## src/rtl/sram_access_arbiter_pkg.sv

```systemverilog
// sram_arb_pkg: shared types and constants for the SRAM access arbiter.
//   arb_state_e  - arbiter FSM states
//   ACC_CNT_W    - width of the access-time down-counter (ACCESS_CYCLES <= 15)
//   sram_req_t   - latched request bundle (address + write data)
//   sat_inc16    - saturating 16-bit increment for the optional statistics
package sram_arb_pkg;

  localparam int unsigned ACC_CNT_W   = 4;
  localparam int unsigned SRAM_ADDR_W = 20;
  localparam int unsigned SRAM_DATA_W = 16;

  typedef enum logic [1:0] {
    IDLE   = 2'd0,
    ACC_WR = 2'd1,
    ACC_RD = 2'd2,
    TURN   = 2'd3
  } arb_state_e;

  // Request payload; the module parameters must not exceed these widths.
  typedef struct packed {
    logic [SRAM_ADDR_W-1:0] addr;
    logic [SRAM_DATA_W-1:0] data;
  } sram_req_t;

  function automatic logic [15:0] sat_inc16(input logic [15:0] v);
    return (v == 16'hFFFF) ? v : v + 16'd1;
  endfunction

endpackage

```

## src/rtl/sram_access_arbiter_if.sv

```systemverilog
// sram_access_arbiter_if: requester-side handshake bundle.
//   wr_req/wr_addr/wr_data -> write request (level, held until wr_ack)
//   rd_req/rd_addr         -> read request (level, held until rd_ack)
//   wr_ack/rd_ack          <- one-cycle completion pulses
//   rd_data                <- last read word
// master = requester side, slave = arbiter side.
interface sram_access_arbiter_if
  import sram_arb_pkg::*;
#(
  parameter int unsigned ADDR_W = SRAM_ADDR_W,
  parameter int unsigned DATA_W = SRAM_DATA_W
);

  logic              wr_req;
  logic [ADDR_W-1:0] wr_addr;
  logic [DATA_W-1:0] wr_data;
  logic              wr_ack;
  logic              rd_req;
  logic [ADDR_W-1:0] rd_addr;
  logic              rd_ack;
  logic [DATA_W-1:0] rd_data;

  modport master (
    output wr_req, wr_addr, wr_data, rd_req, rd_addr,
    input  wr_ack, rd_ack, rd_data
  );

  modport slave (
    input  wr_req, wr_addr, wr_data, rd_req, rd_addr,
    output wr_ack, rd_ack, rd_data
  );

endinterface

```

## src/rtl/sram_access_arbiter.sv

```systemverilog
// sram_access_arbiter: shares one external async SRAM between a write
// requester and a read requester with round-robin arbitration and a fixed
// access time of ACCESS_CYCLES cycles followed by one turnaround cycle.
// Ports:
//   i_clk, i_rst_n        clock, synchronous active-low reset
//   bus (slave)           wr/rd req, addr, wr data, acks, rd data
//   o_SRAM_ADDR           SRAM address
//   o_dq_out / o_dq_oe    DQ drive value and output enable, i_dq_in DQ pins
//   o_SRAM_*_N            active-low strobes (LB/UB tied low)
//   o_busy                high whenever the FSM is not idle
// Optional build macro SRAM_ARB_STATS_EN adds o_wr_cnt, o_rd_cnt and
// o_conflict_cnt (saturating 16-bit counters).
module sram_access_arbiter
  import sram_arb_pkg::*;
#(
  parameter int unsigned ADDR_W        = 20,
  parameter int unsigned DATA_W        = 16,
  parameter int unsigned ACCESS_CYCLES = 2
) (
  input  logic                 i_clk,
  input  logic                 i_rst_n,
  sram_access_arbiter_if.slave bus,
  output logic [ADDR_W-1:0]    o_SRAM_ADDR,
  output logic [DATA_W-1:0]    o_dq_out,
  output logic                 o_dq_oe,
  input  logic [DATA_W-1:0]    i_dq_in,
  output logic                 o_SRAM_WE_N,
  output logic                 o_SRAM_CE_N,
  output logic                 o_SRAM_OE_N,
  output logic                 o_SRAM_LB_N,
  output logic                 o_SRAM_UB_N,
  output logic                 o_busy
`ifdef SRAM_ARB_STATS_EN
  ,
  output logic [15:0]          o_wr_cnt,
  output logic [15:0]          o_rd_cnt,
  output logic [15:0]          o_conflict_cnt
`endif
);

  arb_state_e           r_state;
  logic [ACC_CNT_W-1:0] r_cnt;
  logic                 r_prefer_rd;
  logic                 r_wr_ack;
  logic                 r_rd_ack;
  logic [DATA_W-1:0]    r_rd_data;
  logic [ADDR_W-1:0]    r_sram_addr;
  logic [DATA_W-1:0]    r_dq_out;
  logic                 r_dq_oe;
  logic                 r_we_n;
  logic                 r_ce_n;
  logic                 r_oe_n;
  logic                 r_busy;

  logic                 w_grant_wr;
  logic                 w_grant_rd;
  sram_req_t            w_req;

  // Round-robin grant decision, only acted on in IDLE.
  always_comb begin
    w_grant_wr = 1'b0;
    w_grant_rd = 1'b0;
    if (bus.wr_req && (!bus.rd_req || !r_prefer_rd)) begin
      w_grant_wr = 1'b1;
    end else if (bus.rd_req) begin
      w_grant_rd = 1'b1;
    end
    w_req.addr = w_grant_wr ? SRAM_ADDR_W'(bus.wr_addr) : SRAM_ADDR_W'(bus.rd_addr);
    w_req.data = SRAM_DATA_W'(bus.wr_data);
  end

  // Access sequencer; strobes and acks are registered alongside the state.
  always_ff @(posedge i_clk) begin
    if (!i_rst_n) begin
      r_state     <= IDLE;
      r_cnt       <= '0;
      r_prefer_rd <= 1'b0;
      r_wr_ack    <= 1'b0;
      r_rd_ack    <= 1'b0;
      r_rd_data   <= '0;
      r_sram_addr <= '0;
      r_dq_out    <= '0;
      r_dq_oe     <= 1'b0;
      r_we_n      <= 1'b1;
      r_ce_n      <= 1'b1;
      r_oe_n      <= 1'b1;
      r_busy      <= 1'b0;
    end else begin
      r_wr_ack <= 1'b0;
      r_rd_ack <= 1'b0;
      case (r_state)
        IDLE: begin
          if (w_grant_wr || w_grant_rd) begin
            r_sram_addr <= ADDR_W'(w_req.addr);
            r_cnt       <= ACC_CNT_W'(ACCESS_CYCLES - 1);
            r_ce_n      <= 1'b0;
            r_busy      <= 1'b1;
            // Favour the side that was not just served.
            r_prefer_rd <= w_grant_wr;
            if (w_grant_wr) begin
              r_state  <= ACC_WR;
              r_dq_out <= DATA_W'(w_req.data);
              r_we_n   <= 1'b0;
              r_dq_oe  <= 1'b1;
            end else begin
              r_state  <= ACC_RD;
              r_oe_n   <= 1'b0;
            end
          end
        end
        ACC_WR, ACC_RD: begin
          if (r_cnt == '0) begin
            r_state <= TURN;
            r_ce_n  <= 1'b1;
            r_we_n  <= 1'b1;
            r_oe_n  <= 1'b1;
            r_dq_oe <= 1'b0;
            if (r_state == ACC_WR) begin
              r_wr_ack  <= 1'b1;
            end else begin
              r_rd_ack  <= 1'b1;
              r_rd_data <= i_dq_in;
            end
          end else begin
            r_cnt <= r_cnt - ACC_CNT_W'(1);
          end
        end
        TURN: begin
          r_state <= IDLE;
          r_busy  <= 1'b0;
        end
        default: begin
          r_state <= IDLE;
        end
      endcase
    end
  end

  assign bus.wr_ack  = r_wr_ack;
  assign bus.rd_ack  = r_rd_ack;
  assign bus.rd_data = r_rd_data;
  assign o_SRAM_ADDR = r_sram_addr;
  assign o_dq_out    = r_dq_out;
  assign o_dq_oe     = r_dq_oe;
  assign o_SRAM_WE_N = r_we_n;
  assign o_SRAM_CE_N = r_ce_n;
  assign o_SRAM_OE_N = r_oe_n;
  assign o_SRAM_LB_N = 1'b0;
  assign o_SRAM_UB_N = 1'b0;
  assign o_busy      = r_busy;

`ifdef SRAM_ARB_STATS_EN
  logic [15:0] r_wr_cnt;
  logic [15:0] r_rd_cnt;
  logic [15:0] r_conflict_cnt;

  // Completion counts advance on the edge that raises the matching ack.
  always_ff @(posedge i_clk) begin
    if (!i_rst_n) begin
      r_wr_cnt       <= '0;
      r_rd_cnt       <= '0;
      r_conflict_cnt <= '0;
    end else begin
      if (r_state == ACC_WR && r_cnt == '0) r_wr_cnt <= sat_inc16(r_wr_cnt);
      if (r_state == ACC_RD && r_cnt == '0) r_rd_cnt <= sat_inc16(r_rd_cnt);
      if (r_state == IDLE && bus.wr_req && bus.rd_req) begin
        r_conflict_cnt <= sat_inc16(r_conflict_cnt);
      end
    end
  end

  assign o_wr_cnt       = r_wr_cnt;
  assign o_rd_cnt       = r_rd_cnt;
  assign o_conflict_cnt = r_conflict_cnt;
`endif

endmodule

```

## src/flat_wrapper.sv

```systemverilog
// flat-port wrapper written by rule: the top's interface ports become plain ports
module sram_access_arbiter_flat import sram_arb_pkg::*;
#(
  parameter int unsigned ADDR_W        = 20,
  parameter int unsigned DATA_W        = 16,
  parameter int unsigned ACCESS_CYCLES = 2
)
  (i_clk, i_rst_n, o_SRAM_ADDR, o_dq_out, o_dq_oe, i_dq_in, o_SRAM_WE_N, o_SRAM_CE_N, o_SRAM_OE_N, o_SRAM_LB_N, o_SRAM_UB_N, o_busy, bus_wr_req, bus_wr_addr, bus_wr_data, bus_rd_req, bus_rd_addr, bus_wr_ack, bus_rd_ack, bus_rd_data);
  sram_access_arbiter_if #(.ADDR_W(ADDR_W), .DATA_W(DATA_W)) bus_i ();
  input  logic i_clk;
  input  logic i_rst_n;
  output logic [ADDR_W-1:0] o_SRAM_ADDR;
  output logic [DATA_W-1:0] o_dq_out;
  output logic o_dq_oe;
  input  logic [DATA_W-1:0] i_dq_in;
  output logic o_SRAM_WE_N;
  output logic o_SRAM_CE_N;
  output logic o_SRAM_OE_N;
  output logic o_SRAM_LB_N;
  output logic o_SRAM_UB_N;
  output logic o_busy;
  input wire logic [$bits(bus_i.wr_req)-1:0] bus_wr_req;
  input wire logic [$bits(bus_i.wr_addr)-1:0] bus_wr_addr;
  input wire logic [$bits(bus_i.wr_data)-1:0] bus_wr_data;
  input wire logic [$bits(bus_i.rd_req)-1:0] bus_rd_req;
  input wire logic [$bits(bus_i.rd_addr)-1:0] bus_rd_addr;
  output wire logic [$bits(bus_i.wr_ack)-1:0] bus_wr_ack;
  output wire logic [$bits(bus_i.rd_ack)-1:0] bus_rd_ack;
  output wire logic [$bits(bus_i.rd_data)-1:0] bus_rd_data;
  assign bus_i.wr_req = bus_wr_req;
  assign bus_i.wr_addr = bus_wr_addr;
  assign bus_i.wr_data = bus_wr_data;
  assign bus_i.rd_req = bus_rd_req;
  assign bus_i.rd_addr = bus_rd_addr;
  assign bus_wr_ack = bus_i.wr_ack;
  assign bus_rd_ack = bus_i.rd_ack;
  assign bus_rd_data = bus_i.rd_data;
  sram_access_arbiter #(.ADDR_W(ADDR_W), .DATA_W(DATA_W), .ACCESS_CYCLES(ACCESS_CYCLES)) u_core (.i_clk(i_clk), .i_rst_n(i_rst_n), .bus(bus_i), .o_SRAM_ADDR(o_SRAM_ADDR), .o_dq_out(o_dq_out), .o_dq_oe(o_dq_oe), .i_dq_in(i_dq_in), .o_SRAM_WE_N(o_SRAM_WE_N), .o_SRAM_CE_N(o_SRAM_CE_N), .o_SRAM_OE_N(o_SRAM_OE_N), .o_SRAM_LB_N(o_SRAM_LB_N), .o_SRAM_UB_N(o_SRAM_UB_N), .o_busy(o_busy));
endmodule
```

## config.mk

```make
export PLATFORM = asap7
export DESIGN_NAME = sram_access_arbiter_flat
export DESIGN_NICKNAME = d
export VERILOG_FILES = /design/src/rtl/sram_access_arbiter_pkg.sv /design/src/rtl/sram_access_arbiter_if.sv /design/src/rtl/sram_access_arbiter.sv /design/src/flat_wrapper.sv
export SDC_FILE = /design/constraint.sdc
export NUM_CORES = 1
export LEC_CHECK = 0
export BUFFER_PORTS_ARGS = -buffer_cell BUFx2_ASAP7_75t_R
export CAP_MARGIN = 10
export CORE_MARGIN = 1
export CORE_UTILIZATION = 53
export CORNER = BC
export CTS_CLUSTER_SIZE = 10
export DETAILED_ROUTE_END_ITERATION = 16
export HOLD_SLACK_MARGIN = 10.0
export PLACE_DENSITY_LB_ADDON = 0.25
export SLEW_MARGIN = 0
export SYNTH_ARGS = -nofsm -noshare
export SYNTH_HDL_FRONTEND = slang
export SYNTH_SLANG_ARGS = --single-unit
```

## constraint.sdc

```tcl
# times in ps, capacitances in fF
create_clock -name i_clk -period 426 [get_ports i_clk]
set_input_delay 21.3 -clock i_clk [delete_from_list [all_inputs] [get_ports i_clk]]
set_output_delay 21.3 -clock i_clk [all_outputs]
set_load 1 [all_outputs]
```

* Yosys cells after proc, flatten, opt, wreduce, memory -nomap -nowiden
Cells that the tools add are included.
** Word-level totals
- Word-level logic and storage cells :: 71
- Flip-flop bits (word level) :: 66
- Output and inout bits :: 61
- Input port bits :: 76
** Operators by class
- Bitwise gates (word level) :: 1
- Add/subtract/negate cells :: 1
- Muxes and demuxes :: 28
- Equal/unequal tests :: 8
- Reductions and logical operators :: 20
** Operators with widths (number)
- 20-bit 2-to-1 mux :: 1
- 1-bit 2-to-1 mux :: 15
- 3-bit AND reduction :: 5
- 1-bit one-hot mux with 2 select lines :: 5
- 4-bit 2-to-1 mux :: 2
- 4-bit one-hot mux with 2 select lines :: 1
- 4-bit AND reduction :: 2
- 2-bit 2-to-1 mux :: 3
- 2-bit by 1-bit inequality test with 1-bit output, second input constant :: 3
- 2-bit one-hot mux with 3 select lines :: 1
- 2-bit AND reduction :: 3
- 2-bit equality test, second input constant :: 2
- 4-bit logical NOT :: 1
- 2-bit inequality test, second input constant :: 2
- 2-bit nonzero test :: 2
- 4-bit by 1-bit subtractor with 4-bit output, second input constant :: 1
- 2-bit by 1-bit equality test with 1-bit output, second input constant :: 1
- 1-bit logical NOT :: 2
- 2-bit logical NOT :: 1
- 1-bit logical OR :: 2
- 2-bit OR reduction :: 1
- 1-bit logical AND :: 1
- 1-bit NOT :: 1

* Depth between registers and ports, before layout
Gate-level depths: netlist of the first run.
- Depth in word-level cells :: 7
- Mapped depth :: 7
- Gate-level depth less buffers :: 4

* Least setup slack after synthesis of the first run
OpenSTA, ideal clock, no wires.
- Path type :: register to register
- From :: register u_core.r_cnt[0]
- To :: register u_core.r_rd_data[0] (netlist: u_core.bus.rd_data[0])
- Data arrival time :: 164.4 ps
- Stages on the path, launching flop included :: 7
- Library setup time :: 15.2 ps
- Required time :: 410.8 ps
- Slack :: 246.4 ps
- Buffers on the path :: 2
- Clock period less this slack :: 179.6 ps
- Cell sequence :: DFFHQNx1 > NAND2x1 > OR5x1 > BUFx3 > BUFx3 > NAND2x1 > OA211x2
** On the way
- Longest elaborated chain between the ends :: 2
** Ends and longest elaborated chain
- start, declared :: RTL line sram_access_arbiter.sv:42 : logic [ACC_CNT_W-1:0] r_cnt;
- start signal, assigned :: RTL line sram_access_arbiter.sv:95 : r_cnt <= ACC_CNT_W'(ACCESS_CYCLES - 1);
- start signal, assigned :: RTL line sram_access_arbiter.sv:125 : r_cnt <= r_cnt - ACC_CNT_W'(1);
- 4-bit logical NOT :: RTL line sram_access_arbiter.sv:112 : if (r_cnt == '0) begin
- 3-bit AND reduction (no line)
- end signal, assigned :: RTL line sram_access_arbiter.sv:122 : r_rd_data <= i_dq_in;
- end, declared :: RTL line sram_access_arbiter.sv:46 : logic [DATA_W-1:0] r_rd_data;
No other way between the ends.
A chain may end at the register's enable or synchronous reset.

* Worst setup path in the final report of the first run
- From :: register u_core.r_state[0]
- To :: register u_core.r_rd_data[7] (netlist: u_core.bus.rd_data[7])
** On the way
- Longest elaborated chain between the ends :: 3
- Elaborated cells on any way between the ends :: 5
- Those cells by class :: eq/ne: 2; bitwise: 1; reduce/logical: 2
** Ends and longest elaborated chain
- start, declared :: RTL line sram_access_arbiter.sv:41 : arb_state_e r_state;
- start signal, assigned :: RTL line sram_access_arbiter.sv:75 : r_state <= IDLE;
- start signal, assigned :: RTL line sram_access_arbiter.sv:101 : r_state <= ACC_WR;
- start signal, assigned :: RTL line sram_access_arbiter.sv:106 : r_state <= ACC_RD;
- 2-bit equality test or 2-bit by 1-bit equality test with 1-bit output (tied branches) :: RTL line sram_access_arbiter.sv:91, sram_access_arbiter.sv:118
- 2-bit OR reduction or 1-bit NOT (tied branches)
- 3-bit AND reduction (no line) *
Every way passes the cells marked *; elsewhere a longest branch is shown, timed or not.

==> results of run 1 <==
==> cell type report <==
cell class	instances	area, um^2
clock buffer	15	2.07
multi-input combinational	171	18.3
fill	341	16.6
inverter	70	3.06
timing repair buffer	215	15.7
tie	2	0.0875
sequential	66	19.2
tap	64	1.87
clock inverter	1	0.0729
==> Yosys cell counts <==
cell type / number / share of area (%)
AND2x2: 13 / 2.7
AND2x4: 7 / 2.4
AND3x1: 2 / 0.41
AND4x1: 3 / 0.72
AND5x1: 1 / 0.27
AO211x2: 1 / 0.55
AO21x1: 15 / 3.1
AO222x2: 8 / 3.3
AO32x1: 6 / 1.6
AOI21x1: 1 / 0.27
BUFx2: 20 / 3.4
BUFx3: 2 / 0.41
BUFx6f: 3 / 1.0
DFFHQNx1: 66 / 45
INVx1: 70 / 7.2
NAND2x1: 21 / 4.3
NOR2x1: 3 / 0.61
OA211x2: 43 / 12
OA21x2: 26 / 6.2
OR2x2: 17 / 3.5
OR3x1: 1 / 0.20
OR5x1: 1 / 0.27
TIELOx1: 1 / 0.10
XNOR2x2: 1 / 0.38
XOR2x2: 1 / 0.38
==> cell families after synthesis <==
family / synth area share, %
simple gates: 15.3
buf+inv: 12.0
other cells: 0.102
xor+xnor: 0.751
compound gates: 26.8
flops: 45.1
==> path summary, 6_finish.rpt <==
check	startpoint	end	depth (start not counted)
hold / removal	bus_wr_data[3]	u_core.o_dq_out[3]	3
setup reg to reg	u_core.r_state[0]	u_core.bus.rd_data[7]	4
setup / recovery	u_core.r_state[0]	u_core.bus.rd_data[7]	4
hold reg to reg	u_core.r_cnt[3]	u_core.r_cnt[3]	2
==> critical path, cell delays in order (launching register included) <==
cell and delay, ps:
DFFHQNx1 63, INVx1 15, OR5x1 105, NAND2x1 28, OA211x2 24
==> timing repair <==
item / CTS / global route
hold endpoints to repair: 43 / 8
setup buffers: 0 / 0
hold buffers: 73 / 8
==> stage by stage <==
| stage | worst slack, ps | utilization (%) | area [um^2] | std cells | total power, W |
|---|---|---|---|---|---|
| global route | 169 | 78.4 | 60.4 | 604 | 0.000852 |
| CTS | 178 | 77.7 | 59.8 | 596 | 0.000825 |
| finish | 175 | 78.4 | 60.4 | 604 | 0.000827 |
| floorplan | 246 | - | 42.8 | 334 | 0.000539 |
| global placement | 185 | 68.0 | 52.3 | 507 | 0.000598 |
| detailed placement | 180 | 68.0 | 52.3 | 507 | 0.000602 |
==> layer usage <==
layer	track usage [%]	up-vias	share of wire [%]
M7	0	-	0
M6	0	0	0
M5	6.00	0	7.6
M4	3.63	74	11
M3	20.8	258	47
M2	21.5	1873	34
M1	-	1503	-
==> power by group <==
| part | internal [W] | total [W] | switching [W] |
|---|---|---|---|
| sequential | 0.000303 | 0.000329 | 0.0000258 |
| clock | 0.000121 | 0.000208 | 0.0000863 |
| combinational | 0.000167 | 0.000291 | 0.000124 |
==> state kept, by name, summed over array words and instances (netlist names) <==
signal / flops
u_core.o_SRAM_OE_N: 1
u_core.bus.rd_data: 16
u_core.o_SRAM_WE_N: 1
u_core.o_dq_oe: 1
u_core.o_dq_out: 16
u_core.bus.wr_ack: 1
u_core.r_cnt: 4
u_core.r_prefer_rd: 1
u_core.o_SRAM_ADDR: 20
u_core.o_busy: 1
u_core.bus.rd_ack: 1
u_core.o_SRAM_CE_N: 1
u_core.r_state: 2
==> impl_metrics.toml, run 1 <==
[outcome]
status = "completed"

[place]
place_congestion = 0.509
portBuffers = 134
hpwl_um = 663

[timing]
final.period_utilization_pct = 59.0
rsz0062_at_grt = "no"
setup_tns_ps = 0
clock_skew_ps = 3.31
final_max_slew_viol_count = 0
hold_viol = 0
max_freq_ghz = 3.98
tightestPinTransition_ps = 211
hold_slack_ps = 12.4
finalSetupViolCount = 0
maxSlewHeadroom_pct = 34.0
period_minus_slack_ps = 251

[detailed_routing]
first_iter_violations = 115
wl_m4_um = 111
drtPass1Iterations = 4
route.detailed.drc = 0
antenna_left = 0
m3_length_um = 489
vias_per_cell = 6.14
wl_per_cell_um = 1.72
vias = 3708
wl_m2_um = 358
routed_wl_mm = 1.04

[clock_network]
clk_path_buf_depth = 2
cts_made_buffers = 9
root_buffer = "BUFx2"
clock_latency_ps = 44
cts_resized = 0
path_clk_slew_ps = 24
cts_sinks = 66
htreeDepth = 3
cts_tree = "built"

[setup_path]
crit_type = "reg2reg"
reg2reg_slack_ps = 175
crit_arrival_ps = 287
cp-end-kind = "flip-flop"
crit_fanout = 34
worst_setup_path_start_kind = "flip-flop"
cp_data_required_time_ps = 461

[global_routing]
track_usage_pct = 10.6
grt_pass1_wl_mm = 1.66
grt_overflow = 0
grt_pass1_vias = 3639
grt_max_degree = 64

[floorplan]
pin_count = 137
initial_core_util_pct = 55.5
dieArea_um2 = 120
rows = 32
die_h_um = 11.0
die_w_um = 11.0
core_um2 = 77.0

[cells_and_area]
drive_above_1_share_pct = 64.4
nets = 611
layout.cells.most_common = "BUFx2"
syn2layout_area_growth_pct = 41.3
diodes = 0
mostFrequentLayoutCells = "BUFx2 (225), INVx1 (70), DFFHQNx1 (66), OA211x2 (43), OA21x2 (26)"

[power_and_ir_drop]
leakagePower_nw = 37.5
powerDensity_nw_per_um2 = 13700
ir_drop_mv = 3.62

[yosys]
synth.distinct_cells = 25
synth_area_um2 = 42.7
yosysWarnings = 1
avgSynthCellArea_um2 = 0.128
ys_seq_area_share_pct = 45.1
syn_inst = 333
yosys_register_bits = 66

[job]
cap_viol_max_count = 0

[min_path]
hold_path.class = "in2reg"
No activity file was read; power rests on OpenSTA's default activity.
==> run 2, diff against run 1 <==
CORE_UTILIZATION = 50   (was 53)
clock period = 261 ps   (was 426 ps; I/O delays follow)
==> impl_metrics.toml, run 2 (same netlist as run 1, synthesis figures left out) <==
[floorplan]
core_um2 = 81.8
dieArea_um2 = 126
initial_core_util_pct = 52.2
die_w_um = 11.2
die_h_um = 11.2
pin_count = 137
rows = 33

[setup_path]
crit_fanout = 32
crit_arrival_ps = 278
crit_slowest_cell = "DFFHQNx1"
crit_type = "reg2reg"
worst_setup_path_start_kind = "flip-flop"
slowest_delay_ps = 62
path_cells = "AND2x4 > OA211x2 > AO222x2 > BUFx2 > AND2x4 > BUFx2"
cp-end-kind = "flip-flop"
cp_data_required_time_ps = 308

[power_and_ir_drop]
leakagePower_nw = 40.5
ir_drop_mv = 7.47
seqPwrFrac_pct = 38.3
p_clk_share_pct = 25.2
p_sw_w = 0.000402
comb_power_share_pct = 36.5
p_int_w = 0.000999
swShare_pct = 28.7
powerDensity_nw_per_um2 = 21700

[clock_network]
clk_path_buf_depth = 2
path_clk_slew_ps = 25
cts_tree = "built"
htreeDepth = 3
cts_sinks = 66
cts_made_buffers = 9
root_buffer = "BUFx2"
clock_latency_ps = 45
cts_resized = 0

[global_routing]
track_usage_pct = 10.5
grt_pass1_wl_mm = 1.71
m2_usage_pct = 21.4
m4_usage_pct = 4.00
grt_pass1_vias = 3861
grt-busiest-layer = "M3"
grt_overflow = 0
gr-usage-m3_pct = 21.8
grt_max_degree = 35

[place]
portBuffers = 134
place_congestion = 0.514
placed_cells = 513
hpwl_um = 673

[detailed_routing]
first_iter_violations = 95
wl_per_cell_um = 1.76
drtPass1Iterations = 3
vias_per_cell = 6.09
routed_wl_mm = 1.16
route.detailed.drc = 0
antenna_left = 0
vias = 4025

[cells_and_area]
fin_cells = 661
syn2layout_area_growth_pct = 51.2
largest_reg_flops = 20
drive_above_1_share_pct = 67.7
mostFrequentLayoutCells = "BUFx2 (277), INVx1 (70), DFFHQNx1 (66), OA211x2 (43), OA21x2 (26)"
nets = 666
diodes = 0
layout.cells.most_common = "BUFx2"
n_fill_cell = 385

[timing]
hold_slack_ps = 12.9
maxSlewHeadroom_pct = 67.6
clock_skew_ps = 3.57
finalSetupViolCount = 0
final_max_slew_viol_count = 0
hold_viol = 0
setup_tns_ps = 0
period_minus_slack_ps = 232
final.period_utilization_pct = 88.8
max_freq_ghz = 4.32
rsz0062_at_grt = "no"
tightestPinTransition_ps = 104

[min_path]
hold_path.class = "in2reg"

[outcome]
status = "completed"

[job]
cap_viol_max_count = 0
-- run 2: changes by cell type in the layout (fill, tap and decap cells not counted) --
cell    before  now
BUFx3        0    4
BUFx12       1    2
BUFx4f       2    0
BUFx2      225  277
-- run 2: final timing paths --
check                                        from                     end  slack [ps]  cells after the start
worst min register to register    u_core.r_cnt[3]         u_core.r_cnt[3]          49                      2
worst max register to register  u_core.r_state[1]  u_core.o_SRAM_ADDR[15]          29                      6
worst max-delay path            u_core.r_state[1]  u_core.o_SRAM_ADDR[15]          29                      6
worst min-delay path                      i_rst_n         u_core.r_cnt[3]          13                      2
-- run 2: power by group through the flow --
stage               Clock, W  Sequential [W]  Combinational, W
floorplan                  0        0.000540          0.000340
global placement           0        0.000550          0.000426
detailed placement         0        0.000551          0.000429
CTS                 0.000355        0.000536          0.000493
global route        0.000366        0.000540          0.000532
finish              0.000353        0.000537          0.000511
-- run 2: final cells by class --
| type | instances | area, um^2 | share of cell area (%) |
|---|---|---|---|
| Inverter | 70 | 3.06 | 4.74 |
| Tap cell | 66 | 1.92 | 2.98 |
| Timing Repair Buffer | 270 | 19.7 | 30.6 |
| Multi-Input combinational cell | 171 | 18.3 | 28.3 |
| Tie cell | 2 | 0.0875 | 0.135 |
| Clock buffer | 15 | 2.14 | 3.32 |
| Clock inverter | 1 | 0.0729 | 0.113 |
| Sequential cell | 66 | 19.2 | 29.8 |
-- run 2: worst max-delay path, delay by kind of cell (launching register included) --
family / cells / cell delay (ps)
AOI/OAI and AO/OA: 2 / 98
DFF: 1 / 62
buffers and inverters: 2 / 29
and+or+nand+nor: 2 / 40
-- run 2: layer usage --
layer  routed length [um]  part of all wire (%)  vias up
M1                      -                     -     1613
M2                    391                    34     2049
M3                    587                    50      281
M4                    127                    11       82
M5                     57                   4.9        0
M6                      0                     0        0
M7                      0                     0        -
-- run 2: per-stage QoR --
| step | setup WS, ps | total power [W] | area [um^2] | utilization [%] |
|---|---|---|---|---|
| 6_report | 29.3 | 0.00140 | 64.6 | 78.9 |
| 2_1_floorplan | 81.4 | 0.000879 | 42.8 | - |
| 3_5_place_dp | 56.6 | 0.000981 | 52.7 | 64.5 |
| 4_1_cts | 34.6 | 0.00138 | 62.8 | 76.7 |
| 3_3_place_gp | 58.2 | 0.000976 | 52.7 | 64.5 |
| 5_1_grt | 23.1 | 0.00144 | 64.6 | 78.9 |
-- run 2: what timing repair did --
action                                 in CTS  in global routing
hold buffers                              107                 25
setup endpoints to repair                   0                  0
setup buffers                               0                  0
endpoints found under the hold margin      53                 25
==> run 3, diff against run 2 <==
BUFFER_PORTS_ARGS = -buffer_cell BUFx4_ASAP7_75t_R   (was -buffer_cell BUFx2_ASAP7_75t_R)
CORE_MARGIN = unset   (was 1)
==> impl_metrics.toml, run 3 (same netlist as run 1, synthesis figures left out) <==
[setup_path]
crit_type = "reg2reg"
crit_arrival_ps = 262
worst_setup_path_start_kind = "flip-flop"
cp-end-kind = "flip-flop"
critical_path.most_common_cell = "AND2x4"
crit_slowest_cell = "DFFHQNx1"
slowest_delay_ps = 61
path_cells = "AND2x4 > OA211x2 > AO222x2 > BUFx2 > AND2x4"
cp_data_required_time_ps = 306
crit_fanout = 32
cp_top_family = "compound AO/OA/AOI/OAI gates"
critPathBufInv = 1

[clock_network]
cts_sinks = 66
root_buffer = "BUFx2"
cts_made_buffers = 9
cts_tree = "built"
path_clk_slew_ps = 22
htreeDepth = 3
clk_path_buf_depth = 2
clock_latency_ps = 44

[timing]
tightestPinTransition_ps = 106
final.period_utilization_pct = 83.0
maxSlewHeadroom_pct = 67.0
setup_tns_ps = 0
max_freq_ghz = 4.62
hold_viol = 0
final_max_slew_viol_count = 0
clock_skew_ps = 3.44
period_minus_slack_ps = 217
rsz0062_at_grt = "no"
finalSetupViolCount = 0

[global_routing]
grt_pass1_vias = 3631
track_usage_pct = 10.0
grt_pass1_wl_mm = 1.63
grt_max_degree = 64
grt_overflow = 0

[place]
place_congestion = 0.521
portBuffers = 134
placed_cells = 512
hpwl_um = 684

[outcome]
status = "completed"

[detailed_routing]
first_iter_violations = 119
drtPass1Iterations = 3
antenna_left = 0
route.detailed.drc = 0
routed_wl_mm = 1.02
wl_per_cell_um = 1.66
vias_per_cell = 6.10
vias = 3735

[cells_and_area]
drive_above_1_share_pct = 64.8
n_fill_cell = 386
largest_reg_flops = 20
layout.cells.most_common = "BUFx4"
diodes = 0
syn2layout_area_growth_pct = 50.1
mostFrequentLayoutCells = "BUFx4 (134), BUFx2 (95), INVx1 (70), DFFHQNx1 (66), OA211x2 (43)"
nets = 618
fin_cells = 612
final_util_pct = 78.4

[min_path]
hold_path.class = "in2reg"

[floorplan]
initial_core_util_pct = 52.2
die_h_um = 11.2
die_w_um = 11.2
core_um2 = 81.8
dieArea_um2 = 126
pin_count = 137
rows = 33

[power_and_ir_drop]
ir_drop_mv = 5.35
finalPower_w = 0.00130
leakagePower_nw = 41.5
powerDensity_nw_per_um2 = 20300

[job]
cap_viol_max_count = 0
-- run 3: worst min-delay path: cells and delay by family --
kind            cells  cell delay, ps
compound gates      2              29
buf+inv             2              27
-- run 3: what timing repair did --
action | CTS | global route
endpoints found under the hold margin | 52 | 3
hold buffers | 82 | 3
setup endpoints to repair | 0 | 0
resized for setup | 0 | 0
setup buffers | 0 | 0
-- run 3: routing by layer --
layer	vias to the layer above	track usage [%]	wire [um]
M1	1516	-	-
M2	1889	21.7	371
M3	252	19.2	462
M4	78	3.91	115
M5	0	4.46	69
M6	0	0	0
M7	-	0	0
-- run 3: path summary, 6_finish.rpt --
check	startpoint	end	slack, ps	cells past startpoint
min	bus_rd_addr[5]	u_core.o_SRAM_ADDR[5]	13	4
max	u_core.r_state[1]	u_core.o_SRAM_ADDR[18]	44	5
min reg2reg	u_core.r_cnt[3]	u_core.r_cnt[3]	49	2
max reg2reg	u_core.r_state[1]	u_core.o_SRAM_ADDR[18]	44	5
-- run 3: area by class of cell --
type	count	area (um^2)	area share [%]
sequential	66	19.2	30.0
tap	66	1.92	3.00
tie	2	0.0875	0.136
clock inverter	1	0.0729	0.114
clock buffer	14	1.31	2.05
multi-input combinational	171	18.3	28.5
timing repair buffer	222	20.1	31.4
inverter	70	3.06	4.77
-- run 3: report_power, final --
| part | switching [W] | internal [W] | total (W) |
|---|---|---|---|
| clock network | 0.000131 | 0.000106 | 0.000236 |
| logic | 0.000203 | 0.000326 | 0.000529 |
| registers | 0.0000407 | 0.000494 | 0.000535 |
| total | 0.000374 | 0.000926 | 0.00130 |
-- run 3: per-stage QoR --
stage | setup WS, ps | hold slack, ps | instance area (um^2)
after floorplan | 81.4 | 24.1 | 42.8
after global placement | 58.3 | 40.9 | 56.6
after detailed placement | 56.0 | 41.0 | 56.6
after CTS | 47.2 | 10.8 | 63.9
after global routing | 38.8 | 10.0 | 64.1
final | 44.4 | 13.1 | 64.1
